==> config.mk <==
export PLATFORM = asap7
export DESIGN_NAME = sine_filt
export DESIGN_NICKNAME = d
export VERILOG_FILES = /design/src/rtl/sine_filt.sv
export SDC_FILE = /design/constraint.sdc
export NUM_CORES = 2
export LEC_CHECK = 0
export ABC_AREA = 1
export BUFFER_PORTS_ARGS = -buffer_cell BUFx4_ASAP7_75t_R
export CAP_MARGIN = 20
export CORE_MARGIN = 1
export CORE_UTILIZATION = 30
export CORNER = TC
export CTS_BUF_LIST = BUFx16f_ASAP7_75t_R
export CTS_CLUSTER_DIAMETER = 40
export DETAILED_ROUTE_END_ITERATION = 6
export PLACE_DENSITY_LB_ADDON = 0.08
export SLEW_MARGIN = 10
export SYNTH_ARGS = -nofsm -noshare
export SYNTH_HDL_FRONTEND = slang
export SYNTH_SLANG_ARGS = --single-unit
==> constraint.sdc <==
# times in ps, capacitances in fF
create_clock -name clk -period 1395 [get_ports clk]
set_clock_uncertainty 15 [all_clocks]
set_input_delay 279 -clock clk [delete_from_list [all_inputs] [get_ports clk]]
set_output_delay 279 -clock clk [all_outputs]
set_load 2 [all_outputs]
==> src/rtl/sine_filt.sv <==
// 17-tap symmetric half-sine low-pass FIR, one sample per clock.
// Pipeline: delay line -> pre-add/multiply -> adder tree -> output register.
module sine_filt #(
   parameter int DW    = 18,
   parameter int CW    = 18,
   parameter int NTAPS = 17
) (
   input  logic                 clk,
   input  logic                 reset,
   input  logic signed [DW-1:0] x_in,
   output logic signed [DW-1:0] y
);

   localparam int NH = (NTAPS + 1) / 2;
   localparam int PW = DW + 1;
   localparam int MW = PW + CW;
   localparam int AW = 41;

   localparam logic signed [CW-1:0] H [NH] = '{
      18'sd1991, 18'sd3922, 18'sd5734, 18'sd7371, 18'sd8785,
      18'sd9931, 18'sd10776, 18'sd11293, 18'sd11466
   };

   logic signed [DW-1:0] d_q [NTAPS];
   logic signed [PW-1:0] pre [NH];
   logic signed [MW-1:0] p_d [NH];
   logic signed [MW-1:0] p_q [NH];
   logic signed [AW-1:0] acc_d;
   logic signed [AW-1:0] acc_q;
   logic signed [DW-1:0] y_q;
   logic                 unused_acc;

   // Symmetric taps share one multiplier; centre tap is used alone.
   always_comb begin
      for (int i = 0; i < NH; i++) begin
         pre[i] = '0;
         p_d[i] = '0;
      end
      for (int i = 0; i < NH - 1; i++) begin
         pre[i] = PW'(d_q[i]) + PW'(d_q[NTAPS-1-i]);
      end
      pre[NH-1] = PW'(d_q[NH-1]);
      for (int i = 0; i < NH; i++) begin
         p_d[i] = MW'(pre[i]) * MW'(H[i]);
      end
   end

   always_comb begin
      acc_d = '0;
      for (int i = 0; i < NH; i++) begin
         acc_d = acc_d + AW'(p_q[i]);
      end
   end

   always_ff @(posedge clk or negedge reset) begin
      if (!reset) begin
         for (int i = 0; i < NTAPS; i++) d_q[i] <= '0;
         for (int i = 0; i < NH; i++) p_q[i] <= '0;
         acc_q <= '0;
         y_q   <= '0;
      end else begin
         d_q[0] <= x_in;
         for (int i = 1; i < NTAPS; i++) d_q[i] <= d_q[i-1];
         for (int i = 0; i < NH; i++) p_q[i] <= p_d[i];
         acc_q <= acc_d;
         // Unity DC gain keeps the quotient inside 18 bits: no saturation.
         y_q   <= acc_q[34:17];
      end
   end

   assign unused_acc = ^{acc_q[AW-1:35], acc_q[16:0]};
   assign y          = y_q;

endmodule

==> results_dict.tcl <==
set metrics [dict create \
    min_from "acc_q[30]" \
    synthXorXnorAreaFrac 0.196 \
    m2_length_microns 10500 \
    cts_tree "done" \
    cts.clk_slew.worst_paths_ps 16 \
    synth-adder-area-share 0.190 \
    ys_seq_elements 622 \
    grt-busiest-layer "M2" \
    m2_usage 0.209 \
    postCtsSetupBuffers 0 \
    n_antenna_cell 0 \
    fillers 15971 \
    synth_warnings 1 \
    grt_pass1_vias 56698 \
    wl_per_cell_microns 2.77 \
    nets 9226 \
    rows 211 \
    cts_sinks 622 \
    drtPass1Iterations 4 \
    start_kind "register" \
    required_ps 1448 \
    critPathCaptureType "register" \
    fin_setup_tns_ps 0 \
    crit_arrival_ps 1204 \
    critical_path_class "reg2reg" \
    m4_length_microns 982 \
    status "finished clean" \
    m4_usage 0.00871 \
    fin_crit_sh 0.825 \
    worst_slew_pin_slew_ps 218 \
    top_level_ports 38 \
    io_buffers 37 \
    slew_headroom 0.320 \
    report.final.slew_viol_count 0 \
    cap_violations 0 \
    synth_comb_area_leader "XOR/XNOR gates" \
    post_cts_resized 0 \
    finalSetupViolCount 0 \
    post-route-util 0.323 \
    crit_path_frequent_cell "INVx1" \
    ys_types 40 \
    die_w_microns 59.3 \
    area_growth_pct 6.93 \
    syn-instance-count 7639 \
    ys_seq_area_frac 0.239 \
    yosys_most_used_dff "DFFASRHQNx1" \
    netlist_area_sq_um 986 \
    track_usage 0.0853 \
    dp_hpwl_microns 22000 \
    die-area_sq_mm 0.00352 \
    drc 0 \
    drtIter0Drc 1295 \
    async_flop_share 1.00 \
    reg2reg_slack_ps 244 \
    antenna_left 0 \
    finalWirelength_microns 24900 \
    hold_path_class "reg2reg" \
    min_period_ps 1151 \
    path_max_fanout 20 \
    rr_worst_depth 39 \
    r2r_end "p_q[66]" \
    cts_buffers 42 \
    yosys.area_share.simple 0.170 \
    grt_setup_unrepaired "false" \
    ctsLongestPathBuffers 3 \
    grt_pass1_wl_microns 36500 \
    insertion_delay_ps 97 \
    core_sq_mm 0.00326 \
    avgSynthCellArea_sq_um 0.129 \
    min_delay_path_depth 1 \
    slowest_stage "DFFASRHQNx1" \
    vias 60525 \
    die_h_microns 59.3 \
    viasPerCell 6.74 \
    holdPathEnd "y[13]" \
    initial_core_util 0.302 \
    drive_gt1_frac 0.251 \
    hold_viol_final 0 \
    dr_wl_m3_microns 13200 \
    cts_max_level 2 \
    synth-compound-area-share 0.115 \
    max_freq_ghz 0.869 \
    slowest_delay_ps 70 \
    r2r_start "d_q[166]" \
    grt_use_m3 0.187 \
    place_congestion 0.575 \
    grt_max_degree 96 \
    grt_overflow_total 0 \
    cts_root_buffer "BUFx16f" \
    ctsHoldBuffers 0 \
]
stage by stage:
stage / hold WS, ps / std cells / instance area (sq um) / setup slack, ps
floorplan: 31.6 / 8260 / 1010 / 58.2
global placement: 32.0 / 8901 / 1030 / 250
detailed placement: 31.9 / 8901 / 1030 / 249
CTS: 30.1 / 8977 / 1050 / 235
global route: 30.7 / 8978 / 1050 / 179
finish: 29.0 / 8978 / 1050 / 244
synth_stat cells (116+ instances only):
cell	count	area share
INVx1	1912	0.085
XOR2x2	1003	0.16
FAx1	895	0.19
NOR2x1	705	0.063
DFFASRHQNx1	622	0.24
AND2x2	521	0.046
NAND2x1	366	0.032
AO21x1	339	0.030
AOI21x1	259	0.031
OAI21x1	205	0.024
XNOR2x2	200	0.033
OA21x2	121	0.013
AND3x1	116	0.010
worst max-delay path by stage:
stage,end,depth (start not counted),start
floorplan,p_q[68],39,d_q[130]
global placement,p_q[66],39,d_q[166]
detailed placement,p_q[66],39,d_q[166]
CTS,p_q[66],39,d_q[166]
global route,p_q[66],40,d_q[127]
finish,p_q[66],39,d_q[166]
area by class of cell:
type | count | area (sq um) | area share
well taps | 635 | 18.5 | 0.0176
multi-input cells | 5034 | 661 | 0.627
tie cells | 622 | 27.2 | 0.0258
repair buffers | 68 | 7.32 | 0.00694
clock inverters | 34 | 6.27 | 0.00595
inverters | 1921 | 84.2 | 0.0799
flip-flops and latches | 622 | 236 | 0.224
clock buffers | 42 | 13.5 | 0.0128
flip-flops by register name, summed over array words and instances, names as in the netlist:
| signal | count |
|---|---|
| d_q | 305 |
| y | 18 |
| p_q | 281 |
| acc_q | 18 |
cell usage in the layout (no fill, tap or decap), types with 116 or more instances in the layout:
master	synthesis	layout
AND2x2	521	521
AND3x1	116	116
AO21x1	339	339
AOI21x1	259	259
DFFASRHQNx1	622	622
FAx1	895	895
INVx1	1912	1913
NAND2x1	366	366
NOR2x1	705	705
OA21x2	121	121
OAI21x1	205	205
TIEHIx1	1	622
XNOR2x2	200	200
XOR2x2	1003	1003
logic make-up (layout without fill, tap and decap cells):
group,after synthesis,after routing
AO/OA/AOI/OAI,1039,1039
other,1,622
flip-flops,622,622
buffers and inverters,1982,2065
adder cells (fa/ha/maj),927,927
XOR/XNOR,1206,1206
AND/OR/NAND/NOR,1862,1862
critical path, delay by kind of cell (launching register included):
kind                       cells  cell delay, ps
buffers and inverters         11             229
and+or+nand+nor                3              77
adders and majority gates      4             190
AOI/OAI and AO/OA             16             341
xor gates and xnor gates       5             194
DFF                            1              70
metal layers:
metal	up-vias	part of all wire
M7	-	0
M6	0	0
M5	0	0.010
M4	114	0.039
M3	1723	0.53
M2	37297	0.42
M1	21391	-
Power is left out: the tool's default activity adds up to more than one toggle a clock period on the data nets, which glitch-free logic cannot reach.
